## src/rtl/clk_meter_pkg.sv

```systemverilog
// Shared types and helpers for the divided-clock period meter.
package clk_meter_pkg;

  typedef enum logic [1:0] {
    IDLE   = 2'd0,
    ACQ    = 2'd1,
    LOCKED = 2'd2,
    FAULT  = 2'd3
  } meter_state_e;

  localparam int unsigned CNT_W_DEF = 8;

  // Increment that sticks at max instead of wrapping.
  function automatic logic [31:0] sat_inc(input logic [31:0] v, input logic [31:0] max);
    return (v >= max) ? max : v + 32'd1;
  endfunction

endpackage

```

## src/rtl/sync_edge_det.sv

```systemverilog
// Two-flop synchronizer plus history flop; flags the rising edge of a
// slow, possibly glitchy clock-like input in the clk_in domain.
module sync_edge_det (
  input  logic clk_in,
  input  logic rst,
  input  logic d,
  output logic lvl,
  output logic rise
);

  logic s1, s2, s3;

  // Sync chain; s3 remembers the previous synchronized level.
  always_ff @(posedge clk_in) begin
    if (rst) begin
      s1 <= 1'b0;
      s2 <= 1'b0;
      s3 <= 1'b0;
    end else begin
      s1 <= d;
      s2 <= s1;
      s3 <= s2;
    end
  end

  assign lvl  = s2;
  assign rise = s2 & ~s3;

endmodule

```

## src/rtl/clk_period_meter.sv

```systemverilog
// Measures period and high time of a divided clock in clk_in cycles,
// declares lock after LOCK_N consecutive matches and flags faults.
module clk_period_meter
  import clk_meter_pkg::*;
#(
  parameter int unsigned DIV_EXP = 5,
  parameter int unsigned CNT_W   = CNT_W_DEF,
  parameter int unsigned LOCK_N  = 4,
  parameter int unsigned TIMEOUT = 255
) (
  input  logic             clk_in,
  input  logic             rst,
  input  logic             en,
  input  logic             clk_div,
  output logic [CNT_W-1:0] period,
  output logic [CNT_W-1:0] high_cnt,
  output logic             meas_valid,
  output logic             locked,
  output logic             fault
);

  localparam int unsigned MC_W    = $clog2(LOCK_N + 1);
  localparam logic [31:0] CNT_MAX = (32'd1 << CNT_W) - 32'd1;

  logic lvl, rise;

  sync_edge_det u_sync (
    .clk_in (clk_in),
    .rst    (rst),
    .d      (clk_div),
    .lvl    (lvl),
    .rise   (rise)
  );

  meter_state_e     state_q, state_d;
  logic [CNT_W-1:0] cyc_q, cyc_d, hi_q, hi_d;
  logic [CNT_W-1:0] period_q, period_d, high_q, high_d;
  logic [MC_W-1:0]  match_q, match_d, match_inc;
  logic             armed_q, armed_d;
  logic             mv_q, mv_d, locked_q, locked_d, fault_q, fault_d;
  logic [CNT_W-1:0] cyc_inc, hi_inc;
  logic             take_meas, is_match, is_timeout;

  assign cyc_inc    = CNT_W'(sat_inc(32'(cyc_q), CNT_MAX));
  assign hi_inc     = CNT_W'(sat_inc(32'(hi_q), CNT_MAX));
  assign match_inc  = match_q + 1'b1;
  assign is_match   = (cyc_q == CNT_W'(DIV_EXP));
  assign is_timeout = (cyc_q == CNT_W'(TIMEOUT));
  assign take_meas  = rise && ((state_q == ACQ && armed_q) || state_q == LOCKED);

  // Next-state, counter and output logic; en=0 overrides everything.
  always_comb begin
    state_d  = state_q;
    cyc_d    = rise ? CNT_W'(1) : cyc_inc;
    hi_d     = rise ? CNT_W'(1) : (lvl ? hi_inc : hi_q);
    match_d  = match_q;
    armed_d  = armed_q;
    mv_d     = 1'b0;
    period_d = period_q;
    high_d   = high_q;
    locked_d = locked_q;
    fault_d  = fault_q;

    if (take_meas) begin
      mv_d     = 1'b1;
      period_d = cyc_q;
      high_d   = hi_q;
    end

    case (state_q)
      IDLE: begin
        cyc_d    = '0;
        hi_d     = '0;
        match_d  = '0;
        armed_d  = 1'b0;
        locked_d = 1'b0;
        fault_d  = 1'b0;
        state_d  = ACQ;
      end
      ACQ: begin
        if (rise) begin
          if (!armed_q) begin
            armed_d = 1'b1;
          end else if (is_match) begin
            if (match_inc == MC_W'(LOCK_N)) begin
              state_d  = LOCKED;
              locked_d = 1'b1;
              match_d  = '0;
            end else begin
              match_d = match_inc;
            end
          end else begin
            match_d = '0;
          end
        end else if (armed_q && is_timeout) begin
          state_d  = FAULT;
          fault_d  = 1'b1;
          locked_d = 1'b0;
        end
      end
      LOCKED: begin
        if (rise) begin
          if (!is_match) begin
            state_d  = FAULT;
            fault_d  = 1'b1;
            locked_d = 1'b0;
          end
        end else if (is_timeout) begin
          state_d  = FAULT;
          fault_d  = 1'b1;
          locked_d = 1'b0;
        end
      end
      FAULT: begin
        // This rise re-arms directly: the next rise yields a measurement.
        if (rise) begin
          state_d = ACQ;
          armed_d = 1'b1;
          match_d = '0;
        end
      end
      default: state_d = IDLE;
    endcase

    if (!en) begin
      state_d  = IDLE;
      cyc_d    = '0;
      hi_d     = '0;
      match_d  = '0;
      armed_d  = 1'b0;
      mv_d     = 1'b0;
      locked_d = 1'b0;
      fault_d  = 1'b0;
      period_d = period_q;
      high_d   = high_q;
    end
  end

  // State, counters and registered outputs.
  always_ff @(posedge clk_in) begin
    if (rst) begin
      state_q  <= IDLE;
      cyc_q    <= '0;
      hi_q     <= '0;
      match_q  <= '0;
      armed_q  <= 1'b0;
      mv_q     <= 1'b0;
      period_q <= '0;
      high_q   <= '0;
      locked_q <= 1'b0;
      fault_q  <= 1'b0;
    end else begin
      state_q  <= state_d;
      cyc_q    <= cyc_d;
      hi_q     <= hi_d;
      match_q  <= match_d;
      armed_q  <= armed_d;
      mv_q     <= mv_d;
      period_q <= period_d;
      high_q   <= high_d;
      locked_q <= locked_d;
      fault_q  <= fault_d;
    end
  end

  assign period     = period_q;
  assign high_cnt   = high_q;
  assign meas_valid = mv_q;
  assign locked     = locked_q;
  assign fault      = fault_q;

endmodule

```

## config.mk

```make
export PLATFORM = ihp-sg13g2
export DESIGN_NAME = clk_period_meter
export DESIGN_NICKNAME = d
export VERILOG_FILES = /design/src/rtl/clk_meter_pkg.sv /design/src/rtl/sync_edge_det.sv /design/src/rtl/clk_period_meter.sv
export SDC_FILE = /design/constraint.sdc
export NUM_CORES = 1
export LEC_CHECK = 0
export ABC_AREA = 1
export BUFFER_PORTS_ARGS = -buffer_cell sg13g2_buf_4
export CAP_MARGIN = 20
export CORE_UTILIZATION = 50
export DETAILED_ROUTE_END_ITERATION = 16
export PLACE_DENSITY = 0.81
export SYNTH_ARGS = -nofsm -noshare
export SYNTH_HDL_FRONTEND = slang
export SYNTH_SLANG_ARGS = --single-unit
```

## constraint.sdc

```tcl
create_clock -name clk_in -period 1.65 [get_ports clk_in]
set_clock_uncertainty 0.05 [all_clocks]
set_input_delay 0.165 -clock clk_in [delete_from_list [all_inputs] [get_ports clk_in]]
set_output_delay 0.165 -clock clk_in [all_outputs]
set_load 0.1 [all_outputs]
```

## ihp-sg13g2_excerpts/config.mk

```make
# Some lines of ihp-sg13g2/config.mk
# The design's config.mk overrides what is set with ?=.
export DONT_USE_CELLS += \
sg13g2_lgcp_1 \
sg13g2_sighold \
sg13g2_slgcp_1 \
sg13g2_dfrbp_2
export MIN_ROUTING_LAYER    ?= Metal2
export MAX_ROUTING_LAYER    ?= Metal5
```

## ihp-sg13g2_excerpts/tech.lef

```lef
# Some lines of ihp-sg13g2/lef/sg13g2_tech.lef
LAYER Metal1
  TYPE ROUTING ;
  DIRECTION HORIZONTAL ;
  PITCH 0.42 ;
  WIDTH 0.16 ;
END Metal1
LAYER Metal2
  TYPE ROUTING ;
  DIRECTION VERTICAL ;
  PITCH 0.48 ;
  WIDTH 0.20 ;
END Metal2
LAYER Metal3
  TYPE ROUTING ;
  DIRECTION HORIZONTAL ;
  PITCH 0.42 ;
  WIDTH 0.20 ;
END Metal3
LAYER Metal4
  TYPE ROUTING ;
  DIRECTION VERTICAL ;
  PITCH 0.48 ;
  WIDTH 0.20 ;
END Metal4
LAYER Metal5
  TYPE ROUTING ;
  DIRECTION HORIZONTAL ;
  PITCH 0.42 ;
  WIDTH 0.20 ;
END Metal5
# Some lines of ihp-sg13g2/lef/sg13g2_stdcell.lef
SITE CoreSite
  CLASS CORE ;
  SIZE 0.48 BY 3.78 ;
END CoreSite
```

## ihp-sg13g2_excerpts/setRC.tcl

```tcl
# Some lines of ihp-sg13g2/setRC.tcl
# Resistance in kohm and capacitance in pF, per um of wire. Final timing uses extracted values instead.
set_layer_rc -layer Metal2 -resistance 2.53519E-03 -capacitance 1.69121E-04
set_layer_rc -layer Metal3 -resistance 1.54329E-03 -capacitance 1.82832E-04
set_layer_rc -layer Metal4 -resistance 6.31424E-04 -capacitance 1.66454E-04
set_layer_rc -layer Metal5 -resistance 6.84051E-04 -capacitance 8.57431E-05
set_wire_rc -signal -resistance 2.07259E-03 -capacitance 1.73072E-04
set_wire_rc -clock -resistance 2.48603E-03 -capacitance 1.44812E-04
```

## ihp-sg13g2_excerpts/cells.lib

```liberty
/* Parts of the Liberty data used for synthesis and timing (excerpt, values as in the source).
   Cells: for some kinds of gate, the type with the most instances after synthesis (run 1). It also
   covers part of the worst setup path after layout (run 1). Delay tables are given for some arcs of
   that path, cut to the rows and columns near its slews and loads. Of an arc's conditions, only
   those that set its delay on the path are kept. Further tables are examples, with their first few
   index points only. Everything else is left out. */
/* ihp-sg13g2/lib/sg13g2_stdcell_typ_1p20V_25C.lib */
library (sg13g2_stdcell_typ_1p20V_25C) {
  delay_model : table_lookup;
  capacitive_load_unit (1,pf);
  leakage_power_unit : "1pW";
  time_unit : "1ns";
  voltage_unit : "1V";
  input_threshold_pct_fall : 50;
  input_threshold_pct_rise : 50;
  nom_temperature : 25;
  nom_voltage : 1.2;
  output_threshold_pct_fall : 50;
  output_threshold_pct_rise : 50;
  slew_lower_threshold_pct_fall : 20;
  slew_lower_threshold_pct_rise : 20;
  slew_upper_threshold_pct_fall : 80;
  slew_upper_threshold_pct_rise : 80;
  operating_conditions (sg13g2_stdcell_typ_1p20V_25C) {
    process : 1;
    temperature : 25;
    voltage : 1.2;
  }
  lu_table_template (TIMING_DELAY_7x7ds1) {
    variable_1 : input_net_transition;
    variable_2 : total_output_net_capacitance;
  }
  power_lut_template (passive_POWER_7x1ds1) {
    variable_1 : input_transition_time;
  }
  cell (sg13g2_a21oi_1) {
    area : 9.072;
    cell_leakage_power : 114.477;
    pin (Y) {
      direction : "output";
      function : "!((A1*A2)+B1)";
      timing () {
        related_pin : "B1";
        timing_sense : negative_unate;
        timing_type : combinational;
        when : "(A1 * !A2)";
        cell_fall (TIMING_DELAY_7x7ds1) {
          index_1 ("0.0186, 0.0966");
          index_2 ("0.001, 0.0234, 0.039");
          values ( \
            "0.0222611, 0.0743531, 0.10908", \
            "0.0440485, 0.120523, 0.158282" \
          );
        }
      }
    }
    pin (A1) {
      direction : "input";
      capacitance : 0.00301392;
      rise_capacitance : 0.00298592;
      fall_capacitance : 0.00304192;
    }
    pin (A2) {
      direction : "input";
      capacitance : 0.00304949;
      rise_capacitance : 0.00309582;
      fall_capacitance : 0.00300316;
    }
    pin (B1) {
      direction : "input";
      capacitance : 0.00287829;
      rise_capacitance : 0.0029488;
      fall_capacitance : 0.00280779;
    }
  }
  cell (sg13g2_dfrbpq_1) {
    area : 48.9888;
    cell_leakage_power : 510.516;
    pin (Q) {
      direction : "output";
      function : "IQ";
    }
    pin (CLK) {
      direction : "input";
      capacitance : 0.00276968;
      rise_capacitance : 0.00296935;
      fall_capacitance : 0.00253673;
      internal_power () {
        rise_power (passive_POWER_7x1ds1) {
          index_1 ("0.0186, 0.0966, 0.174");
          values ( \
            "0.0110468, 0.0106605, 0.0106869" \
          );
        }
      }
    }
    pin (D) {
      direction : "input";
      capacitance : 0.00141962;
      rise_capacitance : 0.00140953;
      fall_capacitance : 0.00142972;
    }
    pin (RESET_B) {
      direction : "input";
      capacitance : 0.00508666;
      rise_capacitance : 0.00509659;
      fall_capacitance : 0.00507838;
    }
    ff (IQ,IQN) {
      clear : "RESET_B'";
      clocked_on : "CLK";
      next_state : "D";
    }
  }
  cell (sg13g2_inv_1) {
    area : 5.4432;
    cell_leakage_power : 63.0032;
    pin (Y) {
      direction : "output";
      function : "!(A)";
    }
    pin (A) {
      direction : "input";
      capacitance : 0.00286745;
      rise_capacitance : 0.0029192;
      fall_capacitance : 0.00281571;
    }
  }
  cell (sg13g2_nand2b_1) {
    area : 9.072;
    pin (Y) {
      direction : "output";
      function : "!(!A_N*B)";
      timing () {
        related_pin : "A_N";
        timing_sense : positive_unate;
        timing_type : combinational;
        cell_fall (TIMING_DELAY_7x7ds1) {
          index_1 ("0.0186, 0.0966");
          index_2 ("0.001, 0.0234, 0.039, 0.0648");
          values ( \
            "0.0626503, 0.158686, 0.222765, 0.32854", \
            "0.0948581, 0.191487, 0.25572, 0.361616" \
          );
        }
      }
    }
    pin (A_N) {
      direction : "input";
      capacitance : 0.00224218;
      rise_capacitance : 0.0022721;
      fall_capacitance : 0.00221226;
    }
    pin (B) {
      direction : "input";
      capacitance : 0.00302537;
      rise_capacitance : 0.00314371;
      fall_capacitance : 0.00290704;
    }
  }
  cell (sg13g2_nor2_2) {
    area : 10.8864;
    pin (Y) {
      direction : "output";
      function : "!(A+B)";
      timing () {
        related_pin : "B";
        timing_sense : negative_unate;
        timing_type : combinational;
        cell_rise (TIMING_DELAY_7x7ds1) {
          index_1 ("0.0186, 0.0966, 0.174");
          index_2 ("0.0234, 0.039");
          values ( \
            "0.0993172, 0.144975", \
            "0.133242, 0.179925", \
            "0.161613, 0.212425" \
          );
        }
      }
    }
    pin (A) {
      direction : "input";
      capacitance : 0.00580332;
      rise_capacitance : 0.0057576;
      fall_capacitance : 0.00584904;
    }
    pin (B) {
      direction : "input";
      capacitance : 0.00560432;
      rise_capacitance : 0.00575112;
      fall_capacitance : 0.00545751;
    }
  }
  cell (sg13g2_o21ai_1) {
    area : 9.072;
    cell_leakage_power : 126.64;
    pin (Y) {
      direction : "output";
      function : "!((A1+A2)*B1)";
      timing () {
        related_pin : "A2";
        timing_sense : negative_unate;
        timing_type : combinational;
        cell_rise (TIMING_DELAY_7x7ds1) {
          index_1 ("0.0186, 0.0966, 0.174, 0.3294");
          index_2 ("0.001, 0.0234");
          values ( \
            "0.0584838, 0.216364", \
            "0.0878974, 0.251992", \
            "0.108542, 0.286795", \
            "0.138326, 0.351492" \
          );
        }
      }
    }
    pin (A1) {
      direction : "input";
      capacitance : 0.00337155;
      rise_capacitance : 0.00346418;
      fall_capacitance : 0.00327892;
    }
    pin (A2) {
      direction : "input";
      capacitance : 0.0033406;
      rise_capacitance : 0.00352754;
      fall_capacitance : 0.00315366;
    }
    pin (B1) {
      direction : "input";
      capacitance : 0.00320963;
      rise_capacitance : 0.00329962;
      fall_capacitance : 0.00311964;
    }
  }
}
```

# Yosys cells after proc, flatten, opt, wreduce, memory -nomap -nowiden
# Index checks and enable logic that the tools add are counted.
dict set report word_totals {
  memories 0
  ff_bits 44
  elab_cells 99
  input_bits 4
  latchBits 0
  rom_bits 0
  ramBits 0
  out_inout_bits 19
}
dict set report classes {
  div_mod_pow 0
  mux 39
  eq_ne 18
  shift 0
  magnitude_cmp 2
  bitwise 3
  n_reduce_logical 19
  n_addsub 3
  n_mul 0
}
# operator count
set op_table {}
lappend op_table {{1-bit 2-to-1 mux} 18}
lappend op_table {{2-bit 2-to-1 mux} 9}
lappend op_table {{8-bit by 1-bit adder with 8-bit output (second input constant)} 2}
lappend op_table {{8-bit greater-or-equal comparator (second input constant)} 2}
lappend op_table {{8-bit 2-to-1 mux} 2}
lappend op_table {{3-bit 2-to-1 mux} 5}
lappend op_table {{7-bit AND reduction} 2}
lappend op_table {{3-bit != test (second input constant)} 4}
lappend op_table {{3-bit one-hot mux with 3 select lines} 1}
lappend op_table {{8-bit by 3-bit == test with 1-bit output (second input constant)} 1}
lappend op_table {{8-bit == test (second input constant)} 1}
lappend op_table {{2-bit != test (second input constant)} 4}
lappend op_table {{2-bit one-hot mux with 4 select lines} 1}
lappend op_table {{3-bit by 2-bit != test with 1-bit output (second input constant)} 2}
lappend op_table {{1-bit one-hot mux with 3 select lines} 2}
lappend op_table {{3-bit nonzero test} 2}
lappend op_table {{5-bit AND reduction} 1}
lappend op_table {{2-bit == test (second input constant)} 2}
lappend op_table {{2-bit by 1-bit != test with 1-bit output (second input constant)} 2}
lappend op_table {{2-bit AND reduction} 2}
lappend op_table {{4-bit AND reduction} 1}
lappend op_table {{2-bit nonzero test} 2}
lappend op_table {{2-bit OR reduction} 2}
lappend op_table {{4-bit OR reduction} 1}
lappend op_table {{other kinds (10)} 13}

# Longest topological paths before layout
# Gate-level depths: netlist (run 1).
dict set report depth {
  word_depth 7
  depth_mapped 10
  depth_no_buf 10
}

# Modules after synthesis
# From an unflattened synthesis (run 1), not the netlist that was laid out.
dict set report unflattened {
  hier_cells 240
  area_unflattened_um2 3772.1
}
# mod n_inst seq_area_each_um2 cells_each area_per_inst_um2
set by_module_without_submodules {}
lappend by_module_without_submodules {clk_period_meter 1 2008.5 229 3548.9}
lappend by_module_without_submodules {sync_edge_det 1 147.0 11 223.2}

# Least setup slack after synthesis (run 1)
# Ideal clock, no wire load.
dict set report synth_path {
  path_type {reg2reg}
  start {register cyc_q[1]}
  end {register locked_q (netlist: locked)}
  required_ns 1.476
  n_path_buf 0
  setup_ns 0.124
  stages_incl_launch_ff 10
  slack_ns 0.462
  arrival_time_ns 1.014
  path_cell_list {dfrbpq_1 -> nand2_2 -> nor3_2 -> nand3_1 -> nor3_2 -> nand2_1 -> nand3_1 -> nand3_1 -> nand2_1 -> a21oi_2}
}
dict set report synth_between {
  elab_chain_cells 4
  word_cells_on_any_way 8
}
# item line
set synth_lines {}
lappend synth_lines {{start: declaration} clk_period_meter.sv:36} ;# logic [CNT_W-1:0] cyc_q, cyc_d, hi_q, hi_d;
lappend synth_lines {{start signal: assignment} clk_period_meter.sv:154} ;# cyc_q <= cyc_d;
lappend synth_lines {{8-bit == test} clk_period_meter.sv:48} ;# assign is_timeout = (cyc_q == CNT_W'(TIMEOUT));
lappend synth_lines {{1-bit logical AND} clk_period_meter.sv:95} ;# end else if (armed_q && is_timeout) begin
lappend synth_lines {{3-bit by 2-bit != test with 1-bit output (no line)} n/a}
lappend synth_lines {{7-bit AND reduction (no line) (*)} n/a}
lappend synth_lines {{end signal: assignment} clk_period_meter.sv:161} ;# locked_q <= locked_d;
lappend synth_lines {{end: declaration} clk_period_meter.sv:40} ;# logic mv_q, mv_d, locked_q, locked_d, fault_q, fault_d;
# Every way passes the cells marked *; elsewhere a longest branch is shown, timed or not.
# A chain may end at the register's enable or synchronous reset.

# Worst setup path after layout (run 1)
dict set report layout_path {
  start {register u_sync.s2 (netlist: u_sync.lvl)}
  end {register period_q[1] (netlist: period[1])}
}
dict set report layout_between {
  elab_chain_cells 3
}
# item line
set layout_lines {}
lappend layout_lines {{start: declaration} sync_edge_det.sv:11} ;# logic s1, s2, s3;
lappend layout_lines {{start signal: assignment} sync_edge_det.sv:17} ;# s2 <= 1'b0;
lappend layout_lines {{start signal: assignment} sync_edge_det.sv:21} ;# s2 <= s1;
lappend layout_lines {{1-bit bitwise AND} sync_edge_det.sv:27} ;# assign rise = s2 & ~s3;
lappend layout_lines {{1-bit logical AND} clk_period_meter.sv:49} ;# assign take_meas = rise && ((state_q == ACQ && armed_q) || state_q == LOCKED);
lappend layout_lines {{2-bit AND reduction (no line)} n/a}
lappend layout_lines {{end signal: assignment} clk_period_meter.sv:159} ;# period_q <= period_d;
lappend layout_lines {{end: declaration} clk_period_meter.sv:37} ;# logic [CNT_W-1:0] period_q, period_d, high_q, high_d;
# Every way passes these cells.

# Cells and area after synthesis (run 1), for the excerpt's cell types
# lib_cell count area_um2
set synth_cell_usage {}
lappend synth_cell_usage {dfrbpq_1 44 2155.5}
lappend synth_cell_usage {a21oi_1 40 362.9}
lappend synth_cell_usage {inv_1 38 206.8}
lappend synth_cell_usage {o21ai_1 24 217.7}
lappend synth_cell_usage {nor2_2 3 32.7}
lappend synth_cell_usage {nand2b_1 2 18.1}
lappend synth_cell_usage {{types not in the excerpt (21)} 77 716.7}
lappend synth_cell_usage {total 228 3710.4}

# Slew, load and delay along the final worst setup path (run 1)
# With extracted wires. A load is pins plus wire; the timer also models wire resistance, so a delay can differ from the table's value at that load.
dict set report layout_path_start {
  path_type {reg2reg}
  launch_clk_at_ns 0.2230
}
# lib_cell arc edges input_wire_delay_ns input_slew_ns load_cap_pF arc_delay_ns
set layout_arcs {}
lappend layout_arcs {dfrbpq_1 {CLK to Q} {rise to rise} 0.0000 0.0436 0.0153 0.2100}
lappend layout_arcs {inv_1 {A to Y} {rise to fall} 0.0001 0.0703 0.0176 0.0842}
lappend layout_arcs {nor2_2 {B to Y} {fall to rise} 0.0002 0.0702 0.0301 0.1415}
lappend layout_arcs {inv_2 {A to Y} {rise to fall} 0.0002 0.1405 0.0233 0.0864}
lappend layout_arcs {nor2_2 {A to Y} {fall to rise} 0.0003 0.0645 0.0120 0.0880}
lappend layout_arcs {a21oi_1 {A1 to Y} {rise to fall} 0.0001 0.0713 0.0086 0.0940}
lappend layout_arcs {nand2b_1 {A_N to Y} {fall to fall} 0.0001 0.0736 0.0278 0.1993}
lappend layout_arcs {buf_1 {A to X} {fall to fall} 0.0009 0.1665 0.0353 0.1879}
lappend layout_arcs {o21ai_1 {A2 to Y} {fall to rise} 0.0004 0.1157 0.0036 0.1120}
lappend layout_arcs {a21oi_1 {B1 to Y} {rise to fall} 0.0000 0.0843 0.0019 0.0436}
dict set report layout_path_end {
  arrival_time_ns 1.4723
  required_ns 1.7056
  slack_ns 0.2333
}

==> flow_summary.yaml, run 1 <==
status:
  status: "finished, final reports clean"
cts:
  clkSinkCount: 44
  ctsResizeCount: 0
  insertion_delay_ns: 0.22
  cts.hold.buffers_added: 0
  cts_setup_buffers: 0
  clockBufferDepth: 2
  clk_pin_slew_worst_paths_ns: 0.05
  h-tree-depth: 3
  cts-root-buf: "buf_4"
  cts_buffers: 9
  cts_tree: "built"
route:
  dr.first_iter.drc_count: 83
  wl_per_cell_um: 17.1
  first_pass_iters: 4
  viasPerCell: 5.16
  drc: 0
  wl_metal2_mm: 2.83
  ant_nets: 0
  wl_metal4_um: 102
  via_count: 1599
  wl_mm: 5.29
  routed-wl-metal3_mm: 2.35
final_layout:
  area_growth_pct: 21.4
  final_nets: 312
  layout-drive-gt1-share_pct: 14.5
  antennaDiodeCount: 0
global_routing:
  track_usage_pct: 5.63
  grt_max_degree: 9
  antenna_found_initial: 0
  grt_overflow: 0
  grt_pass1_wl_mm: 9.11
  grt_pass1_vias: 1627
synthesis:
  synth_cell_types: 27
  synth_flop_cell: "dfrbpq_1"
  synth_area_leader_cell: "dfrbpq_1"
  synth_area_sq_mm: 0.00371
  avgSynthCellArea_sq_um: 16.3
  synth.top_cell.area_share_pct: 58.1
  yosysSeqAreaShare_pct: 58.1
  synth_area_leaders: "dfrbpq_1, a21oi_1, o21ai_1, inv_1, nand2_1"
  yosysWarnings: 1
  synth_seq_cells: 44
  netlist_instances: 228
worst_setup_path:
  arrival_ns: 1.47
  worstPathRequired_ns: 1.71
  worstSetupPathType: "flip-flop to flip-flop"
  endpoint_kind: "flip-flop"
  start_kind: "flip-flop"
  cp_max_fo: 8
  reg2reg_depth: 9
die:
  design.die.area_sq_mm: 0.0147
  io_pins: 23
  fp.dieH_um: 121
  start_util_pct: 52.2
  die_w_um: 121
  n_tap_cell: 0
  fp-row-count: 22
  core_sq_mm: 0.00711
hold_path:
  hold_depth: 2
  worstHoldPathType: "primary input to flip-flop"
sta:
  period_share_pct: 85.9
  max_freq_ghz: 0.706
  drv_fanout: 0
  whs_ns: 0.0218
  fin_setup_tns_ns: 0
  hold_violations: 0
  finalWorstSetupSlack_ns: 0.233
  maxSlewViolCount: 0
  worst_slew_pin_slew_ns: 0.246
  finalSetupViolCount: 0
  maxSlewHeadroom_pct: 90.2
  period_minus_slack_ns: 1.42
  rsz0062_at_grt: "no"
placement:
  dp.final_hpwl_mm: 4.27
  dp_slack_ns: 0.226
  port_buffers: 22
  gp_congestion: 0.474
power:
  pwr_density_cell_mw_per_mm2: 433
  power_uw: 1950
  p_leak_uw: 0.181
  ir_drop_v: 0.00369
job:
  maxCapViolations: 0
layout by cell type, fill, tap and decap left out, types with 2 or more instances in the layout:
| master | n |
|---|---|
| o21ai_1 | 24 |
| a21oi_1 | 40 |
| nand2b_1 | 2 |
| inv_2 | 5 |
| inv_1 | 42 |
| nor3_2 | 3 |
| nand4_1 | 2 |
| dfrbpq_1 | 44 |
| nor3_1 | 3 |
| tiehi | 44 |
| xnor2_1 | 5 |
| nor2b_1 | 5 |
| nand3_1 | 6 |
| nor4_1 | 2 |
| nor2_1 | 15 |
| buf_1 | 9 |
| nand2_1 | 18 |
| nor2_2 | 3 |
| buf_4 | 31 |
synthesized netlist by cell type (2+ instances only):
library cell  instances
inv_2                 5
buf_2                 2
nor3_1                3
nand3_1               6
a21oi_1              40
inv_1                38
nor2b_1               5
nor2_2                3
nand2b_1              2
nand2_1              18
o21ai_1              24
buf_4                 2
nand4_1               2
nor4_1                2
xnor2_1               5
nor3_2                3
nor2_1               15
dfrbpq_1             44
area by class of cell:
type	instances	area (sq um)
flip-flops and latches	44	2160
tie cells	44	319
fillers	374	2600
repair buffers	31	385
multi-input cells	135	1250
clock buffers	9	131
clock inverters	4	21.8
inverters	43	243
where the power goes:
part           total [uW]  switching (uW)  internal (uW)
clock network         434             226            207
logic                63.4            45.2           18.2
registers            1450            4.26           1450
total                1950             276           1670
worst max-delay path: stages, from the launching register on:
cell and delay, ns:
dfrbpq_1 0.21, inv_1 0.08, nor2_2 0.14, inv_2 0.09
nor2_2 0.09, a21oi_1 0.09, nand2b_1 0.20, buf_1 0.19
o21ai_1 0.11, a21oi_1 0.04
sequential cells by signal (all words and copies together) (netlist names):
register,flops
armed_q,1
cyc_q,8
fault,1
hi_q,8
high_cnt,8
locked,1
match_q,3
meas_valid,1
period,8
state_q,2
u_sync.lvl,1
u_sync.s1,1
u_sync.s3,1
routing by layer:
metal / track usage (%) / vias to the layer above / share of wire (%)
Metal5: 0 / - / 0
Metal2: 14.8 / 681 / 54
Metal1: - / 890 / -
Metal3: 8.46 / 28 / 44
Metal4: 0 / 0 / 1.9
final timing paths:
kind,from,endpoint,slack (ns)
setup / recovery,u_sync.lvl,period[1],0.23
hold reg to reg,u_sync.s1,u_sync.lvl,0.21
setup reg to reg,u_sync.lvl,period[1],0.23
hold / removal,rst,u_sync.s1,0.02
kinds of logic after synthesis:
| group | synth area share, % |
|---|---|
| compound gates | 16.0 |
| flops | 58.1 |
| xor+xnor | 2.35 |
| buf+inv | 8.02 |
| other cells | 0.196 |
| simple gates | 15.3 |
metrics by stage:
| stage | cell area [sq um] | std cells | utilization [%] |
|---|---|---|---|
| after CTS | 4510 | 310 | 63.4 |
| after detailed placement | 4350 | 297 | 61.3 |
| after floorplan | 4020 | 271 | - |
| after global placement | 4350 | 297 | 61.3 |
| final | 4510 | 310 | 63.4 |
| after global routing | 4510 | 310 | 63.4 |
(Power assumes the default switching activity.)
==> run 2, diff against run 1 <==
--- a/config.mk
+++ b/config.mk
@@ -6,10 +6,11 @@
 export NUM_CORES = 1
 export LEC_CHECK = 0
 export ABC_AREA = 1
-export BUFFER_PORTS_ARGS = -buffer_cell sg13g2_buf_4
+export BUFFER_PORTS_ARGS = -buffer_cell sg13g2_buf_2
 export CAP_MARGIN = 20
 export CORE_UTILIZATION = 50
 export DETAILED_ROUTE_END_ITERATION = 16
+export GPL_TIMING_DRIVEN = 1
 export PLACE_DENSITY = 0.81
 export SYNTH_ARGS = -nofsm -noshare
 export SYNTH_HDL_FRONTEND = slang
==> flow_summary.yaml, run 2 (synthesis gave the netlist of run 1 again) <==
status:
  status: "finished, final reports clean"
worst_setup_path:
  arrival_ns: 1.51
  worstPathRequired_ns: 1.70
  critPathLaunch: "u_sync.lvl"
  worstSetupPathType: "flip-flop to flip-flop"
  cp_max_fo: 8
  r2r_start: "u_sync.lvl"
  start_kind: "flip-flop"
  endpoint_kind: "flip-flop"
  path_cells: "inv_1 > nor2_2 > inv_2 > nor2_2 > a21oi_1 > nand2b_1 > buf_1 > o21ai_1 > a21oi_1"
  cp_slowest_cell: "dfrbpq_1"
  cpPeakStageDelay_ns: 0.22
route:
  wl_mm: 5.51
  ant_nets: 0
  viasPerCell: 5.08
  dr.first_iter.drc_count: 69
  routed-wl-metal3_mm: 2.33
  via_count: 1570
  top_layer: "Metal4"
  wl_metal2_mm: 3.08
  wl_metal4_um: 96
  drc: 0
  wl_per_cell_um: 17.8
  first_pass_iters: 4
power:
  ir_drop_v: 0.00372
  power_uw: 1960
  p_sw_share_pct: 14.9
  power_frac_seq_pct: 73.9
  pwr_density_cell_mw_per_mm2: 449
  power_frac_comb_pct: 3.1
  intPower_uw: 1670
  power_switching_uw: 293
  p_clk_share_pct: 23.0
  p_leak_uw: 0.184
sta:
  rsz0062_at_grt: "no"
  finalSetupViolCount: 0
  drv_fanout: 0
  period_share_pct: 88.1
  hold_violations: 0
  finalWorstSetupSlack_ns: 0.196
  max_freq_ghz: 0.688
  fin_setup_tns_ns: 0
  maxSlewHeadroom_pct: 90.1
  worst_slew_pin_slew_ns: 0.249
  maxSlewViolCount: 0
  period_minus_slack_ns: 1.45
die:
  design.die.area_sq_mm: 0.0147
  fp.dieH_um: 121
  fp-row-count: 22
  io_pins: 23
  start_util_pct: 52.2
  n_tap_cell: 0
  die_w_um: 121
  core_sq_mm: 0.00711
cts:
  ctsResizeCount: 0
  cts.hold.buffers_added: 0
  cts_setup_buffers: 0
  clk_pin_slew_worst_paths_ns: 0.04
  insertion_delay_ns: 0.23
  cts_tree: "built"
  cts-root-buf: "buf_4"
  cts_buffers: 9
  h-tree-depth: 3
  clkSinkCount: 44
  clockBufferDepth: 2
global_routing:
  grt_pass1_vias: 1653
  antenna_found_initial: 0
  grt_overflow: 0
  grt_max_degree: 9
  track_usage_pct: 5.79
  grt_pass1_wl_mm: 9.46
final_layout:
  nFillCells: 392
  final_util_pct: 61.6
  antennaDiodeCount: 0
  area_growth_pct: 18.0
  mostFrequentLayoutCells: "dfrbpq_1, tiehi, inv_1"
  final_nets: 311
  stdcell_count: 309
  layout-drive-gt1-share_pct: 14.6
job:
  maxCapViolations: 0
hold_path:
  worstHoldPathType: "primary input to flip-flop"
  hp-start: "rst"
placement:
  gp_congestion: 0.467
  dp_slack_ns: 0.228
  port_buffers: 22
  dp.final_hpwl_mm: 4.40
  dp.cells: 296
## run 2: per-stage QoR
stage	cell area [sq um]	hold slack, ns
2_1_floorplan	4020	0.168
3_3_place_gp	4230	0.198
3_5_place_dp	4230	0.207
4_1_cts	4380	0.0239
5_1_grt	4380	0.0136
6_report	4380	0.0287
## run 2: layout make-up
class / count / area, sq um / area share [%]
clock buffer: 9 / 131 / 2.98
sequential: 44 / 2160 / 49.2
clock inverter: 4 / 21.8 / 0.497
multi-input combinational: 135 / 1250 / 28.6
inverter: 43 / 243 / 5.55
tie: 44 / 319 / 7.29
timing repair buffer: 30 / 258 / 5.88
## run 2: power by group through the flow
stage	logic, uW	registers [uW]	clock network [uW]
2_1_floorplan	38.8	1480	0
3_3_place_gp	58.5	1470	0
3_5_place_dp	59.3	1470	0
4_1_cts	59.5	1450	464
5_1_grt	69.8	1450	508
6_report	61.5	1450	451
## run 2: worst paths after layout
| kind | end | slack, ns | cells after the start |
|---|---|---|---|
| worst max-delay path | period[1] | 0.20 | 9 |
| worst min-delay path | u_sync.s1 | 0.03 | 2 |
| worst max register to register | period[1] | 0.20 | 9 |
| worst min register to register | u_sync.lvl | 0.22 | 1 |
## run 2: critical path: cells and delay by family, from the launching register on
kind / cells / cell delay [ns]
buf+inv: 3 / 0.36
compound gates: 3 / 0.27
flops: 1 / 0.22
simple gates: 3 / 0.44
## run 2: per-layer routing
metal / vias up / track usage [%]
Metal2: 653 / 15.3
Metal3: 25 / 8.63
Metal1: 892 / -
Metal5: - / 0
Metal4: 0 / 0
